--- config.mk ---
export PLATFORM = ihp-sg13g2
export DESIGN_NAME = exe_hazard_controller_flat
export DESIGN_NICKNAME = d
export VERILOG_FILES = /design/src/rtl/exe_hazard_controller_if.sv /design/src/rtl/exe_hazard_controller.sv /design/src/flat_wrapper.sv
export SDC_FILE = /design/constraint.sdc
export NUM_CORES = 1
export LEC_CHECK = 0
export ABC_AREA = 1
export BUFFER_PORTS_ARGS = -buffer_cell sg13g2_buf_2
export CAP_MARGIN = 20
export CORE_MARGIN = 20
export CORE_UTILIZATION = 45
export CTS_CLUSTER_SIZE = 8
export DETAILED_ROUTE_END_ITERATION = 16
export PLACE_DENSITY = 0.71
export SLEW_MARGIN = 10
export SYNTH_ARGS = -nofsm -noshare
export SYNTH_HDL_FRONTEND = slang
export SYNTH_SLANG_ARGS = --single-unit
--- constraint.sdc ---
create_clock -name i_Clk -period 2.1 [get_ports i_Clk]
set_input_delay 0.42 -clock i_Clk [delete_from_list [all_inputs] [get_ports i_Clk]]
set_output_delay 0.42 -clock i_Clk [all_outputs]
set_load 0.1 [all_outputs]
--- src/rtl/exe_hazard_controller_if.sv ---
// Decode-to-execute hazard interface: decode/redirect inputs in, forwarding
// selects plus stall/flush/bubble controls out, and FSM debug visibility.
interface exe_hazard_controller_if #(
  parameter int REG_ADDR_W = 5
) ();
  logic                  i_DecValid;
  logic [REG_ADDR_W-1:0] i_DecRs1;
  logic [REG_ADDR_W-1:0] i_DecRs2;
  logic                  i_DecUsesRs1;
  logic                  i_DecUsesRs2;
  logic [REG_ADDR_W-1:0] i_DecRd;
  logic                  i_DecRegWrite;
  logic [1:0]            i_DecWbSrc;
  logic                  i_BranchTaken;
  logic [1:0]            o_ForwardOp1;
  logic [1:0]            o_ForwardOp2;
  logic                  o_StallFetch;
  logic                  o_StallDecode;
  logic                  o_FlushDecode;
  logic                  o_ExeBubble;
  logic                  o_Busy;
  // Debug view of the stall FSM: 1 while in STALL, plus the bubble counter.
  logic                  dbg_state;
  logic [1:0]            dbg_cnt;

  // Handshake: there is no valid/ready pair here. i_DecValid qualifies the
  // decode fields every cycle; the instruction is taken exactly in the cycles
  // where i_DecValid=1, o_StallDecode=0 and i_BranchTaken=0.
  modport master (
    output i_DecValid, i_DecRs1, i_DecRs2, i_DecUsesRs1, i_DecUsesRs2,
           i_DecRd, i_DecRegWrite, i_DecWbSrc, i_BranchTaken,
    input  o_ForwardOp1, o_ForwardOp2, o_StallFetch, o_StallDecode,
           o_FlushDecode, o_ExeBubble, o_Busy, dbg_state, dbg_cnt
  );

  modport slave (
    input  i_DecValid, i_DecRs1, i_DecRs2, i_DecUsesRs1, i_DecUsesRs2,
           i_DecRd, i_DecRegWrite, i_DecWbSrc, i_BranchTaken,
    output o_ForwardOp1, o_ForwardOp2, o_StallFetch, o_StallDecode,
           o_FlushDecode, o_ExeBubble, o_Busy, dbg_state, dbg_cnt
  );
endinterface

--- src/rtl/exe_hazard_controller.sv ---
// Execute-stage sequencer: tracks EXE/MEM writers, registers forwarding
// selects, runs the load-use stall FSM and squashes on EXE redirects.
module exe_hazard_controller #(
  parameter int REG_ADDR_W  = 5,
  parameter int LOAD_STALLS = 1
) (
  input logic                     i_Clk,
  input logic                     i_Rst,
  exe_hazard_controller_if.slave  hz
);

  typedef enum logic {RUN = 1'b0, STALL = 1'b1} state_t;

  localparam logic [1:0] WB_LOAD     = 2'b01;
  localparam logic [1:0] WB_LDI      = 2'b10;
  localparam logic [1:0] FWD_RF      = 2'b00;
  localparam logic [1:0] FWD_MEM_ALU = 2'b01;
  localparam logic [1:0] FWD_WB      = 2'b10;
  localparam logic [1:0] FWD_MEM_LDI = 2'b11;
  localparam logic [1:0] STALL_INIT  = 2'(LOAD_STALLS - 1);

  state_t                state, state_next;
  logic [1:0]            cnt, cnt_next;
  logic                  exe_valid;
  logic [REG_ADDR_W-1:0] exe_rd;
  logic [1:0]            exe_wbsrc;
  logic                  mem_valid;
  logic [REG_ADDR_W-1:0] mem_rd;
  logic [1:0]            fwd1, fwd2;
  logic                  exe_bubble;

  logic rs1_exe, rs2_exe, rs1_mem, rs2_mem;
  logic load_use, stall, advance;
  logic [1:0] fwd1_next, fwd2_next;

  // EXE producer wins; its value comes from MEM next cycle (ALU result or
  // LDI immediate). Reserved wbsrc behaves as ALU.
  function automatic logic [1:0] fwd_sel(input logic hit_exe, input logic hit_mem,
                                         input logic [1:0] wbsrc);
    if (hit_exe)      fwd_sel = (wbsrc == WB_LDI) ? FWD_MEM_LDI : FWD_MEM_ALU;
    else if (hit_mem) fwd_sel = FWD_WB;
    else              fwd_sel = FWD_RF;
  endfunction

  always_comb begin
    rs1_exe   = hz.i_DecUsesRs1 & exe_valid & (exe_rd == hz.i_DecRs1);
    rs2_exe   = hz.i_DecUsesRs2 & exe_valid & (exe_rd == hz.i_DecRs2);
    rs1_mem   = hz.i_DecUsesRs1 & mem_valid & (mem_rd == hz.i_DecRs1);
    rs2_mem   = hz.i_DecUsesRs2 & mem_valid & (mem_rd == hz.i_DecRs2);
    load_use  = hz.i_DecValid & (rs1_exe | rs2_exe) & (exe_wbsrc == WB_LOAD);
    fwd1_next = fwd_sel(rs1_exe, rs1_mem, exe_wbsrc);
    fwd2_next = fwd_sel(rs2_exe, rs2_mem, exe_wbsrc);
  end

  // Redirect overrides everything, including an in-progress stall.
  always_comb begin
    state_next = state;
    cnt_next   = cnt;
    stall      = 1'b0;
    if (hz.i_BranchTaken) begin
      state_next = RUN;
      cnt_next   = 2'd0;
    end else begin
      case (state)
        RUN: begin
          if (load_use) begin
            stall = 1'b1;
            if (LOAD_STALLS > 1) begin
              state_next = STALL;
              cnt_next   = STALL_INIT;
            end
          end
        end
        STALL: begin
          stall = 1'b1;
          if (cnt <= 2'd1) begin
            state_next = RUN;
            cnt_next   = 2'd0;
          end else begin
            cnt_next = cnt - 2'd1;
          end
        end
        default: begin
          state_next = RUN;
          cnt_next   = 2'd0;
        end
      endcase
    end
    advance = hz.i_DecValid & ~stall & ~hz.i_BranchTaken;
  end

  always_ff @(posedge i_Clk) begin
    if (i_Rst) begin
      state      <= RUN;
      cnt        <= 2'd0;
      exe_valid  <= 1'b0;
      exe_rd     <= '0;
      exe_wbsrc  <= 2'b00;
      mem_valid  <= 1'b0;
      mem_rd     <= '0;
      fwd1       <= FWD_RF;
      fwd2       <= FWD_RF;
      exe_bubble <= 1'b1;
    end else begin
      state      <= state_next;
      cnt        <= cnt_next;
      mem_valid  <= exe_valid;
      mem_rd     <= exe_rd;
      exe_valid  <= advance & hz.i_DecRegWrite;
      exe_rd     <= hz.i_DecRd;
      exe_wbsrc  <= hz.i_DecWbSrc;
      fwd1       <= advance ? fwd1_next : FWD_RF;
      fwd2       <= advance ? fwd2_next : FWD_RF;
      exe_bubble <= ~advance;
    end
  end

  assign hz.o_ForwardOp1  = fwd1;
  assign hz.o_ForwardOp2  = fwd2;
  assign hz.o_StallFetch  = stall;
  assign hz.o_StallDecode = stall;
  assign hz.o_FlushDecode = hz.i_BranchTaken;
  assign hz.o_ExeBubble   = exe_bubble;
  assign hz.o_Busy        = (state != RUN);
  assign hz.dbg_state     = (state == STALL);
  assign hz.dbg_cnt       = cnt;

endmodule
--- src/flat_wrapper.sv ---
// flat-port wrapper written by rule: the top's interface ports become plain ports
module exe_hazard_controller_flat 
#(
  parameter int REG_ADDR_W  = 5,
  parameter int LOAD_STALLS = 1
)
  (i_Clk, i_Rst, hz_i_DecValid, hz_i_DecRs1, hz_i_DecRs2, hz_i_DecUsesRs1, hz_i_DecUsesRs2, hz_i_DecRd, hz_i_DecRegWrite, hz_i_DecWbSrc, hz_i_BranchTaken, hz_o_ForwardOp1, hz_o_ForwardOp2, hz_o_StallFetch, hz_o_StallDecode, hz_o_FlushDecode, hz_o_ExeBubble, hz_o_Busy, hz_dbg_state, hz_dbg_cnt);
  exe_hazard_controller_if #(.REG_ADDR_W(REG_ADDR_W)) hz_i ();
  input logic i_Clk;
  input logic i_Rst;
  input wire logic [$bits(hz_i.i_DecValid)-1:0] hz_i_DecValid;
  input wire logic [$bits(hz_i.i_DecRs1)-1:0] hz_i_DecRs1;
  input wire logic [$bits(hz_i.i_DecRs2)-1:0] hz_i_DecRs2;
  input wire logic [$bits(hz_i.i_DecUsesRs1)-1:0] hz_i_DecUsesRs1;
  input wire logic [$bits(hz_i.i_DecUsesRs2)-1:0] hz_i_DecUsesRs2;
  input wire logic [$bits(hz_i.i_DecRd)-1:0] hz_i_DecRd;
  input wire logic [$bits(hz_i.i_DecRegWrite)-1:0] hz_i_DecRegWrite;
  input wire logic [$bits(hz_i.i_DecWbSrc)-1:0] hz_i_DecWbSrc;
  input wire logic [$bits(hz_i.i_BranchTaken)-1:0] hz_i_BranchTaken;
  output wire logic [$bits(hz_i.o_ForwardOp1)-1:0] hz_o_ForwardOp1;
  output wire logic [$bits(hz_i.o_ForwardOp2)-1:0] hz_o_ForwardOp2;
  output wire logic [$bits(hz_i.o_StallFetch)-1:0] hz_o_StallFetch;
  output wire logic [$bits(hz_i.o_StallDecode)-1:0] hz_o_StallDecode;
  output wire logic [$bits(hz_i.o_FlushDecode)-1:0] hz_o_FlushDecode;
  output wire logic [$bits(hz_i.o_ExeBubble)-1:0] hz_o_ExeBubble;
  output wire logic [$bits(hz_i.o_Busy)-1:0] hz_o_Busy;
  output wire logic [$bits(hz_i.dbg_state)-1:0] hz_dbg_state;
  output wire logic [$bits(hz_i.dbg_cnt)-1:0] hz_dbg_cnt;
  assign hz_i.i_DecValid = hz_i_DecValid;
  assign hz_i.i_DecRs1 = hz_i_DecRs1;
  assign hz_i.i_DecRs2 = hz_i_DecRs2;
  assign hz_i.i_DecUsesRs1 = hz_i_DecUsesRs1;
  assign hz_i.i_DecUsesRs2 = hz_i_DecUsesRs2;
  assign hz_i.i_DecRd = hz_i_DecRd;
  assign hz_i.i_DecRegWrite = hz_i_DecRegWrite;
  assign hz_i.i_DecWbSrc = hz_i_DecWbSrc;
  assign hz_i.i_BranchTaken = hz_i_BranchTaken;
  assign hz_o_ForwardOp1 = hz_i.o_ForwardOp1;
  assign hz_o_ForwardOp2 = hz_i.o_ForwardOp2;
  assign hz_o_StallFetch = hz_i.o_StallFetch;
  assign hz_o_StallDecode = hz_i.o_StallDecode;
  assign hz_o_FlushDecode = hz_i.o_FlushDecode;
  assign hz_o_ExeBubble = hz_i.o_ExeBubble;
  assign hz_o_Busy = hz_i.o_Busy;
  assign hz_dbg_state = hz_i.dbg_state;
  assign hz_dbg_cnt = hz_i.dbg_cnt;
  exe_hazard_controller #(.REG_ADDR_W(REG_ADDR_W), .LOAD_STALLS(LOAD_STALLS)) u_core (.i_Clk(i_Clk), .i_Rst(i_Rst), .hz(hz_i));
endmodule
After elaboration in Yosys (flattened, before gate mapping)
Cells that the tools add are included.
W data, S select, Z words.
{"block": "word_totals", "input_bits": 24, "ff_bits": 22}
{"block": "classes", "n_eq_ne": 6, "n_reduce_logical": 3, "n_lt_le_gt_ge": 1, "n_bitwise": 18, "addsub": 1, "mux": 10}
{"op": "$eq A5 B5 Y1", "count": 4}
{"op": "$and A1 B1 Y1", "count": 13}
{"op": "$mux W2", "count": 6}
{"op": "$not A1 Y1", "count": 4}
{"op": "$reduce_or A2 Y1", "count": 2}
{"op": "$mux W1", "count": 3}
{"op": "$reduce_or A3 Y1", "count": 1}
{"op": "$eq A2 B1 Y1 const B", "count": 1}
{"op": "$eq A2 B2 Y1 const B", "count": 1}
{"op": "$le A2 B1 Y1 const B", "count": 1}
{"op": "$pmux W1 S2", "count": 1}
{"op": "$sub A2 B1 Y2 const B", "count": 1}
{"op": "$or A1 B1 Y1", "count": 1}

Depth between registers and ports, before layout
Gate-level depths: netlist of run 1.
{"block": "logic_depth", "ltp_word": 13, "ltp_mapped": 10}

Worst setup path after synthesis of run 1
No wires, ideal clock.
{"block": "synth_timing", "path_type": "input port to output port", "from": "input port hz_i_DecUsesRs1", "to": "output port hz_o_StallFetch", "stages": 9, "path_buffers": 1, "t_arrival_ns": 1.914, "slack_ns": -0.234, "path_cell_list": "nand2_1 -> nor2_1 -> nand2_2 -> nor2_2 -> nand2_2 -> nand2_2 -> nand2_2 -> a21oi_1 -> buf_1"}
{"block": "synth_between", "elab_chain_len": 8}
{"element": "start, declared", "line": "flat_wrapper.sv:14", "source": "input wire logic [$bits(hz_i.i_DecUsesRs1)-1:0] hz_i_DecUsesRs1;"}
{"element": "$and A1 B1 Y1 (2 in series)", "line": "exe_hazard_controller.sv:46", "source": "rs1_exe = hz.i_DecUsesRs1 & exe_valid & (exe_rd == hz.i_DecRs1);"}
{"element": "$or A1 B1 Y1", "line": "exe_hazard_controller.sv:50", "source": "load_use = hz.i_DecValid & (rs1_exe | rs2_exe) & (exe_wbsrc == WB_LOAD);"}
{"element": "$and A1 B1 Y1 (2 in series)", "line": "exe_hazard_controller.sv:50"}
{"element": "$mux W1", "line": "exe_hazard_controller.sv:66", "source": "if (load_use) begin"}
{"element": "$pmux W1 S2", "line": "exe_hazard_controller.sv:64", "source": "case (state)"}
{"element": "$mux W1", "line": "exe_hazard_controller.sv:60", "source": "if (hz.i_BranchTaken) begin"}
{"element": "end, declared", "line": "flat_wrapper.sv:22", "source": "output wire logic [$bits(hz_i.o_StallFetch)-1:0] hz_o_StallFetch;"}
No other way between the ends.

Worst setup path after layout of run 1
{"block": "layout_timing", "from": "input port hz_i_DecUsesRs1", "to": "output port hz_o_StallDecode"}
{"block": "layout_between", "elab_chain_len": 8}
{"element": "$and A1 B1 Y1 (2 in series)", "line": "exe_hazard_controller.sv:46"}
{"element": "$or A1 B1 Y1", "line": "exe_hazard_controller.sv:50"}
{"element": "$and A1 B1 Y1 (2 in series)", "line": "exe_hazard_controller.sv:50"}
{"element": "$mux W1", "line": "exe_hazard_controller.sv:66"}
{"element": "$pmux W1 S2", "line": "exe_hazard_controller.sv:64"}
{"element": "$mux W1", "line": "exe_hazard_controller.sv:60"}
{"element": "end, declared", "line": "flat_wrapper.sv:23", "source": "output wire logic [$bits(hz_i.o_StallDecode)-1:0] hz_o_StallDecode;"}
No other way between the ends.

==> impl_results.md, run 1 <==
* Switching Share at between 10% and 20%
* Largest net degree at the start of global routing at 9
* Post-route DRC violation count at 0
* GRT busiest layer: Metal2
* Mapped cell area at ~0.0021 mm²
* CP most frequent cell: nand2_2
* Most frequent cells in the layout: buf_2, nand2_1, dfrbpq_1, tiehi, inv_1
* Post-Syn Area per Cell at around 15 µm²
* Postcts setup bufs at 0
* First-pass GRT wire length at between 6 and 7 mm
* Min cycle time layout at about 1.7 ns
* Worst clock skew at approximately 0.012 ns
* Tot Pwr at 0.783 mW
* Worst Max-Slew Pin Slew at 0.220 ns
* Setup crit end kind: output port
* Final Max Tran Viols at 0
* Most common cell after layout, fill and taps aside: buf_2
* N_diodes at 0
* Req. time, crit path at between 1.5 and 2 ns
* Die H at ~110 µm
* Simple logic cell fraction of the synthesized area at between 30 and 40%
* Metal4 GRT Util at 0%
* # port buffers at 35
* CTS Buf Count at 5
* CP max FO at 2
* Setup_tns at 0 ns
* Number of synthesized register bits at 22
* Num ports at 36
* Seq pwr share at between 70% and 80%
* Status: finished, final reports clean
* Syn. warnings at 1
* Setup-failing EPs final at 0
* Reg clk slew, reported paths at ~0.060 ns
* GRT Residual Overflow at 0
* Combinational group share of total power at under 10%
* Number of gates resized after cts at 0
* GRT Metal2 Usage at 12.0%
* CTS Hold Bufs at 0
* Layout area overhead at 24.1%
* Vias in the first global route at between 900 and 1000
* Fraction of layout cells with a size suffix above 1 at 27.7%
* CP max stage cell: buf_2
* Post-route insts no fill at around 200
* Initial Util at 48.3%
* Max Fclk at ~600 MHz
* Hold Crit Class: reg -> reg
* CTS tree: done
* Post-Synthesis Cells at about 140
* H-tree depth at 2
* Psw at between 0.1 and 0.15 mW
* # Taps at 0
* Yosys cell types at 20
* HPWL after DPL at approximately 3.2 mm
* Die area at about 0.012 mm²
* Die width at 109 µm
* Vias per cell at about 4.6
* RSZ-0062 raised after global routing: false
* Routed wire per std cell at about 18 µm
* Cell internal pwr at roughly 0.65 mW
* Pleak at roughly 110 nW
* Core box area at roughly 0.0044 mm²
* Clk sinks at 22
* Worst path max stage delay at between 0.2 and 0.25 ns
* Peak supply drop at between 0.002 and 0.0025 V
* Nets at ~230
* Clk pwr share at between 15 and 20%
* Post-Route WL at between 3 and 4 mm
* Root buffer cell: buf_2
* Placed cells at 195
* Skew-Pair Late Insertion Delay at ~0.2 ns
* Pwr Density at 299 mW/mm²
* Metal3 GRT Util at approximately 7.3%
* Rel. slew slack at 91.2%
* Worst setup SP type: primary input
* Post-synthesis xor/xnor area fraction at slightly below 7%
* Filler Cell Count at between 200 and 300
* Vias at 922
* Fin crit share at about 79%
* Total GRT Usage at under 10%
* Worst-path cell chain: buf_2, nand2_1, nor2_1, nand2_2, nor2_2, nand2_2, nand2_2, nand2_2, a21oi_2, buf_2
* Worst setup path class: in -> out
* Max-fanout violation count at 0
* Max-Cap Viols at 0
* Initial antenna violation count at 0
* Clock Tree Buf Depth at 2
* Rows at 17
* Compound-Gate Fraction of Synth Area at under 10%
* Worst EP arrival at ~1.2 ns
* Final GP Congestion at ~0.50
* Mux share of post-synthesis cell area at 0%
* Antenna Nets Post-Route at 0
* Drt pass-1 iters at 4
* Seq/Total Area, Yosys at between 50% and 60%
* Initial drt markers at 63
* Final hold violations at 0
* Largest family of logic cells by synthesized area: simple AND/OR/NAND/NOR gates
==> kinds of logic after synthesis <==
| kind of cell | after synthesis |
|---|---|
| xor+xnor | 10 |
| other cells | 1 |
| buf+inv | 24 |
| simple gates | 77 |
| flops | 22 |
| compound gates | 8 |
==> registers in the layout (all words and copies together), names as in the netlist <==
name	count
u_core.exe_rd	5
u_core.exe_valid	1
u_core.exe_wbsrc	2
u_core.hz.dbg_cnt	2
u_core.hz.dbg_state	1
u_core.hz.o_ExeBubble	1
u_core.hz.o_ForwardOp1	2
u_core.hz.o_ForwardOp2	2
u_core.mem_rd	5
u_core.mem_valid	1
==> routing by layer <==
metal,vias to the layer above,routed length (µm)
Metal5,-,26
Metal4,3,31
Metal3,9,1520
Metal2,358,2110
Metal1,552,-
==> area by class of cell <==
cell class                      instances  area (µm²)  area share (%)
Clock inverter                          2        10.9           0.415
Tie cell                               22         160            6.09
Inverter                               20         122            4.63
Multi-Input combinational cell         95         884            33.7
Timing Repair Buffer                   36         325            12.4
Sequential cell                        22        1080            41.1
Clock buffer                            5        45.4            1.73
==> Yosys cell counts <==
library cell	count	area [µm²]
buf_1	4	29.0
nand4_1	3	32.7
a21oi_1	5	45.4
tiehi	1	7.26
inv_1	15	81.6
nor2b_1	15	136
nand3_1	5	45.4
inv_4	1	10.9
xnor2_1	8	116
o21ai_1	1	9.07
nand2_1	25	181
nand2_2	7	76.2
inv_2	4	29.0
xor2_1	2	29.0
dfrbpq_1	22	1080
a22oi_1	2	21.7
nor3_1	5	45.4
nor2_2	3	32.7
nand2b_1	3	27.2
nor2_1	11	79.8
==> final timing paths <==
kind | from | to | cells past startpoint | slack [ns]
setup / recovery | hz_i_DecUsesRs1 | hz_o_StallDecode | 10 | 0.44
hold / removal | u_core.hz.dbg_cnt[1] | u_core.hz.dbg_state | 2 | 0.31
setup reg to reg | u_core.exe_rd[1] | u_core.hz.o_ForwardOp1[1] | 9 | 1.12
hold reg to reg | u_core.hz.dbg_cnt[1] | u_core.hz.dbg_state | 2 | 0.31
==> power by group through the flow <==
stage / registers [mW] / clock network [mW] / logic (mW)
floorplan: 0.590 / 0 / 0.0415
global placement: 0.588 / 0 / 0.0692
detailed placement: 0.589 / 0 / 0.0698
CTS: 0.578 / 0.141 / 0.0700
global route: 0.578 / 0.157 / 0.0792
finish: 0.579 / 0.134 / 0.0706
==> through the flow <==
| stage | hold WS [ns] | area, µm² | util [%] | setup WS (ns) |
|---|---|---|---|---|
| final | 0.305 | 2620 | 59.9 | 0.436 |
| after global routing | 0.325 | 2620 | 59.9 | 0.371 |
| after CTS | 0.308 | 2620 | 59.9 | 0.442 |
| after detailed placement | 0.278 | 2570 | 58.6 | 0.453 |
| after global placement | 0.279 | 2570 | 58.6 | 0.469 |
| after floorplan | 0.268 | 2270 | - | 0.102 |
==> worst max-delay path: cells and delay by family <==
kind | cells | cell delay (ns)
AND/OR/NAND/NOR | 7 | 0.46
AO/OA/AOI/OAI | 1 | 0.08
buffers and inverters | 2 | 0.29
Note: power is estimated with default switching activity, not from simulation.
==> inputs of run 2 (changes only) <==
==> constraint.sdc (replaced) <==
create_clock -name i_Clk -period 1.71 [get_ports i_Clk]
set_input_delay 0.342 -clock i_Clk [delete_from_list [all_inputs] [get_ports i_Clk]]
set_output_delay 0.342 -clock i_Clk [all_outputs]
set_load 0.1 [all_outputs]
==> run 2 against run 1 <==
Cell count unchanged; largest cell class unchanged; first-iteration DRC count rose by 29%; clock skew down 0.0037 ns; count of clock-buffer cells in the layout unchanged; sequential power grew 23%; non-clock buffer count is the same; sequential share of layout area unchanged; critical path depth decreased by 1.
==> impl_results.md, run 2 (synthesized netlist as in run 1, its figures left out) <==
* GRT Residual Overflow at 0 (unchanged)
* Worst EP arrival at 1.18 ns (-0.06 ns)
* Worst-path cell chain: inv_2, nand2_1, nand3_1, nor2_2, nand2_2, nand2_2, nand2_2, a21oi_2, buf_2
* Max Fclk at 656 MHz
* Post-Route WL at 3.70 mm (+0.30%)
* Final hold violations at 0 (unchanged)
* Worst Max-Slew Pin Slew at 0.225 ns (+0.00483 ns)
* Rows at 17 (unchanged)
* Initial antenna violation count at 0 (unchanged)
* Postcts setup bufs at 0 (unchanged)
* Vias at 919 (-0.33%)
* Largest registers: u_core.exe_rd: 5 flops, u_core.mem_rd: 5 flops
* HPWL after DPL at 3.13 mm (-2.7%)
* Layout area overhead at 24.1% (unchanged)
* Root buffer cell: buf_2
* Pwr Density at 367 mW/mm² (+23%)
* Initial drt markers at 81 (+29%)
* Setup crit end kind: output port
* Peak supply drop at 0.00193 V (-13%)
* GRT busiest layer: Metal2
* Fraction of layout cells with a size suffix above 1 at 27.7% (unchanged)
* # port buffers at 35 (unchanged)
* Worst setup SP type: flip-flop
* CTS Buf Count at 5 (unchanged)
* Top delay family on crit path: simple AND/OR/NAND/NOR gates
* # Taps at 0 (unchanged)
* Total GRT Usage at 4.59% (-0.078 points)
* Largest net degree at the start of global routing at 9 (unchanged)
* Initial Util at 48.3% (unchanged)
* CTS tree: done
* Number of gates resized after cts at 0 (unchanged)
* Antenna Nets Post-Route at 0 (unchanged)
* Hold Crit Class: in -> reg
* Most frequent cells in the layout: buf_2, nand2_1, dfrbpq_1, tiehi, inv_1
* Metal4 GRT Util at 0.0405% (+0.040 points)
* Max-fanout violation count at 0 (unchanged)
* Die H at 109 µm (unchanged)
* Clock Tree Buf Depth at 2 (unchanged)
* CTS Hold Bufs at 0 (unchanged)
* Setup-failing EPs final at 0 (unchanged)
* Reg clk slew, reported paths at 0.07 ns (about the same)
* CP max FO at 3 (+1)
* Fin crit share at 89.1%
* Req. time, crit path at 1.37 ns (-0.31 ns)
* Core box area at 0.00438 mm² (unchanged)
* CP most frequent cell: nand2_2
* Num ports at 36 (unchanged)
* Worst Path Buf+Inv at 2 (unchanged)
* Worst setup path class: reg -> out
* Status: finished, final reports clean
* Pleak at 117 nW (+2.4%)
* Die area at 0.0118 mm² (unchanged)
* Drt pass-1 iters at 4 (unchanged)
* Routed wire per std cell at 18.3 µm (+0.30%)
* R2R setup slack at 0.70 ns (-0.42 ns)
* First-pass GRT wire length at 5.90 mm (-2.9%)
* Final GP Congestion at 0.508 (+0.53%)
* Placed inst area at 0.00257 mm² (unchanged)
* Nets at 226 (unchanged)
* Vias in the first global route at 993 (+1.4%)
* N_diodes at 0 (unchanged)
* RSZ-0062 raised after global routing: false
* Die width at 109 µm (unchanged)
* Skew-Pair Late Insertion Delay at 0.19 ns (about the same)
* Final Max Tran Viols at 0 (unchanged)
* Worst clock skew at 0.00852 ns (-0.00369 ns)
* Min cycle time layout at ~1.5 ns
* GRT Metal2 Usage at 12.3% (+0.24 points)
* Post-route DRC violation count at 0 (unchanged)
* Rel. slew slack at 91.0% (-0.19 points)
* Worst path max stage delay at 0.24 ns (about the same)
* Fin area at 0.00262 mm² (unchanged)
* Vias per cell at 4.55 (-0.33%)
* Setup_tns at 0 ns (unchanged)
* Metal3 GRT Util at 6.81% (-0.48 points)
* Clk sinks at 22 (unchanged)
* Max-Cap Viols at 0 (unchanged)
* Most common cell after layout, fill and taps aside: buf_2
* H-tree depth at 2 (unchanged)
* CP max stage cell: dfrbpq_1
-- run 2: cell counts in the layout (fill, tap and decap cells not counted) --
Identical to the previous run, type by type.
-- run 2: per-stage QoR --
stage / total power [mW] / std cells / setup slack (ns) / hold slack [ns] / utilization (%)
4_1_cts: 0.970 / 202 / 0.165 / 0.282 / 59.9
3_3_place_gp: 0.807 / 195 / 0.218 / 0.286 / 58.6
5_1_grt: 1.00 / 202 / 0.0458 / 0.256 / 59.9
6_report: 0.963 / 202 / 0.186 / 0.292 / 59.9
2_1_floorplan: 0.775 / 163 / 0.0533 / 0.268 / -
3_5_place_dp: 0.809 / 195 / 0.210 / 0.292 / 58.6
-- run 2: area by class of cell --
cell class | count | area (µm²)
clock buffer | 5 | 45.4
clock inverter | 2 | 10.9
fill | 256 | 1760
inverter | 20 | 122
multi-input combinational | 95 | 884
sequential | 22 | 1080
tie | 22 | 160
timing repair buffer | 36 | 325
-- run 2: final timing paths --
path | startpoint | to | cells after the start
setup / recovery | u_core.exe_rd[2] | hz_o_StallDecode | 9
hold / removal | hz_i_DecRd[3] | u_core.exe_rd[3] | 2
setup reg to reg | u_core.exe_rd[1] | u_core.hz.o_ForwardOp1[0] | 7
hold reg to reg | u_core.exe_rd[3] | u_core.mem_rd[3] | 2
-- run 2: where the power goes --
part / internal [mW] / total, mW / switching [mW]
clock: 0.0619 / 0.165 / 0.103
sequential: 0.703 / 0.711 / 0.00785
combinational: 0.0384 / 0.0868 / 0.0483
total: 0.803 / 0.963 / 0.159
-- run 2: routing by layer --
metal / routed length, µm / vias to the layer above
Metal1: - / 547
Metal2: 2220 / 353
Metal3: 1400 / 16
Metal4: 63 / 3
Metal5: 16 / -
==> inputs of run 3 (changes only) <==
--- a/config.mk
+++ b/config.mk
@@ -9,10 +9,12 @@
 export BUFFER_PORTS_ARGS = -buffer_cell sg13g2_buf_2
 export CAP_MARGIN = 20
 export CORE_MARGIN = 20
-export CORE_UTILIZATION = 45
+export CORE_UTILIZATION = 51
+export CTS_BUF_LIST = sg13g2_buf_4 sg13g2_buf_8 sg13g2_buf_16
 export CTS_CLUSTER_SIZE = 8
 export DETAILED_ROUTE_END_ITERATION = 16
-export PLACE_DENSITY = 0.71
+export PLACE_DENSITY = 0.79
+export SETUP_SLACK_MARGIN = 0.05
 export SLEW_MARGIN = 10
 export SYNTH_ARGS = -nofsm -noshare
 export SYNTH_HDL_FRONTEND = slang
==> run 3 against run 2 <==
Count of clock-buffer cells in the layout unchanged; setup slack improved by 0.0048 ns; non-clock buffer count unchanged; hold slack improved by 0.0036 ns; largest cell class unchanged; largest power group unchanged; highest routed layer is now Metal4.
==> impl_results.md, run 3 (synthesized netlist as in run 1, its figures left out) <==
* Status: finished, final reports clean
* Most frequent cells in the layout: buf_2, nand2_1, dfrbpq_1, tiehi, inv_1
* CP max stage cell: buf_2
* Worst-path cell chain: inv_2, nand2_1, nand3_1, nor2_2, nand2_2, nand2_2, nand2_2, a21oi_2, buf_2
* Largest net degree at the start of global routing at 9 (unchanged)
* Num ports at 36 (unchanged)
* Worst path max stage delay at 0.23 ns (about the same)
* Wl on Metal2 at 2.10 mm (-5.4%)
* Final Max Tran Viols at 0 (unchanged)
* Root buffer cell: buf_4
* CP most frequent cell: nand2_2
* CP max FO at 3 (unchanged)
* Postcts setup bufs at 0 (unchanged)
* Die area at 0.0109 mm² (-7.5%)
* Fin crit share at 88.9% (-0.28 points)
* Worst Max-Slew Pin Slew at 0.222 ns (-0.00249 ns)
* Post-Route WL at 3.69 mm (-0.38%)
* Final GP Congestion at 0.491 (-3.3%)
* Reg clk slew, reported paths at 0.04 ns (-0.03 ns)
* Max-fanout violation count at 0 (unchanged)
* Die width at 104 µm (-3.8%)
* N_diodes at 0 (unchanged)
* Fin area at 0.00265 mm² (+1.0%)
* Metal4 routed WL at 153 µm (+140%)
* Final hold violations at 0 (unchanged)
* Min cycle time layout at 1.52 ns (-0.00477 ns)
* RSZ-0062 raised after global routing: false
* Max Fclk at 658 MHz (+0.31%)
* Vias at 967 (+5.2%)
* Die H at 104 µm (-3.8%)
* Initial Util at 54.7% (+6.5 points)
* CTS Hold Bufs at 0 (unchanged)
* # port buffers at 35 (unchanged)
* Req. time, crit path at 1.37 ns (about the same)
* Rel. slew slack at 91.1% (+0.099 points)
* Rows at 16 (-1)
* Worst setup path class: reg -> out
* Stages on worst setup path at 9 (unchanged)
* Number of gates resized after cts at 0 (unchanged)
* Layout area overhead at 25.4%
* Fraction of layout cells with a size suffix above 1 at 27.7% (unchanged)
* CTS Buf Count at 5 (unchanged)
* Drt pass-1 iters at 4 (unchanged)
* Setup_tns at 0 ns (unchanged)
* Post-route DRC violation count at 0 (unchanged)
* # Taps at 0 (unchanged)
* Most common cell after layout, fill and taps aside: buf_2
* Max-Cap Viols at 0 (unchanged)
* HPWL after DPL at 3.10 mm (-0.92%)
* R2R depth at 9 (+2)
* Metal3 WL at 1.44 mm (+2.3%)
* Clk sinks at 22 (unchanged)
* Initial drt markers at 60 (-26%)
* CTS tree: done
* GRT Residual Overflow at 0 (unchanged)
* Setup crit end kind: output port
* Setup-failing EPs final at 0 (unchanged)
* Hold Crit Class: reg -> reg
* Worst clock skew at 0.00473 ns (-0.00379 ns)
* Placed inst area at 0.00257 mm² (unchanged)
* Antenna Nets Post-Route at 0 (unchanged)
* Peak supply drop at 0.00374 V (+94%)
* Pwr Density at 385 mW/mm² (+4.8%)
* First-pass GRT wire length at 6.05 mm (+2.6%)
* H-tree depth at 2 (unchanged)
* Pleak at 86.7 nW (-26%)
* Nets at 226 (unchanged)
* Skew-Pair Late Insertion Delay at 0.19 ns (about the same)
* R2R setup slack at 0.74 ns (+0.04 ns)
* Initial antenna violation count at 0 (unchanged)
* Clock Tree Buf Depth at 2 (unchanged)
* Worst setup SP type: flip-flop
* Filler Cell Count at 200 (-22%)
* Vias per cell at 4.79 (+5.2%)
* Top delay family on crit path: simple AND/OR/NAND/NOR gates
* Hold path depth at 1 (-1)
* Vias in the first global route at 985 (-0.81%)
* Core box area at 0.00386 mm² (-12%)
* Total GRT Usage at 5.19% (+0.60 points)
* Worst EP arrival at 1.18 ns (about the same)
* Worst Path Buf+Inv at 2 (unchanged)
* Largest registers: u_core.exe_rd: 5 flops, u_core.mem_rd: 5 flops
* Routed wire per std cell at 18.3 µm (-0.38%)
-- run 3: worst register-to-register path, stage delays in order (launching register included) --
cell,delay [ns]
dfrbpq_1,0.21
inv_2,0.04
nand2_1,0.07
nand3_1,0.07
nor2_2,0.05
nand2_2,0.04
nand2_2,0.05
nand2_2,0.04
nand3_1,0.18
nor2b_1,0.09
-- run 3: final cells by class --
type                            count  area, µm²  share of cell area, %
Clock buffer                        5       72.6                   2.74
Clock inverter                      2       10.9                  0.411
Inverter                           20        122                   4.59
Multi-Input combinational cell     95        884                   33.3
Sequential cell                    22       1080                   40.7
Tie cell                           22        160                   6.02
Timing Repair Buffer               36        325                   12.3
-- run 3: metrics by stage --
step / setup slack (ns) / std cells / hold slack, ns / total power [mW] / utilization [%]
after floorplan: 0.0533 / 163 / 0.268 / 0.775 / -
after global placement: 0.234 / 195 / 0.286 / 0.806 / 66.5
after detailed placement: 0.236 / 195 / 0.292 / 0.809 / 66.5
after CTS: 0.182 / 202 / 0.294 / 1.03 / 68.7
after global routing: 0.0846 / 202 / 0.286 / 1.06 / 68.7
final: 0.191 / 202 / 0.295 / 1.02 / 68.7
-- run 3: path summary, 6_finish.rpt --
kind	startpoint	to
worst max-delay path	u_core.exe_rd[2]	hz_o_StallDecode
worst min-delay path	u_core.exe_valid	u_core.mem_valid
worst max register to register	u_core.exe_rd[2]	u_core.hz.o_ForwardOp2[1]
worst min register to register	u_core.exe_valid	u_core.mem_valid
-- run 3: metal layers --
metal   global-route usage (%)  share of wire [%]
Metal5                       0                  0
Metal4                   0.181                4.1
Metal3                    6.97                 39
Metal2                    14.7                 57
-- run 3: power breakdown --
part	switching [mW]	internal, mW	total (mW)
Combinational	0.0485	0.0384	0.0869
Clock	0.107	0.111	0.218
Sequential	0.00780	0.707	0.715
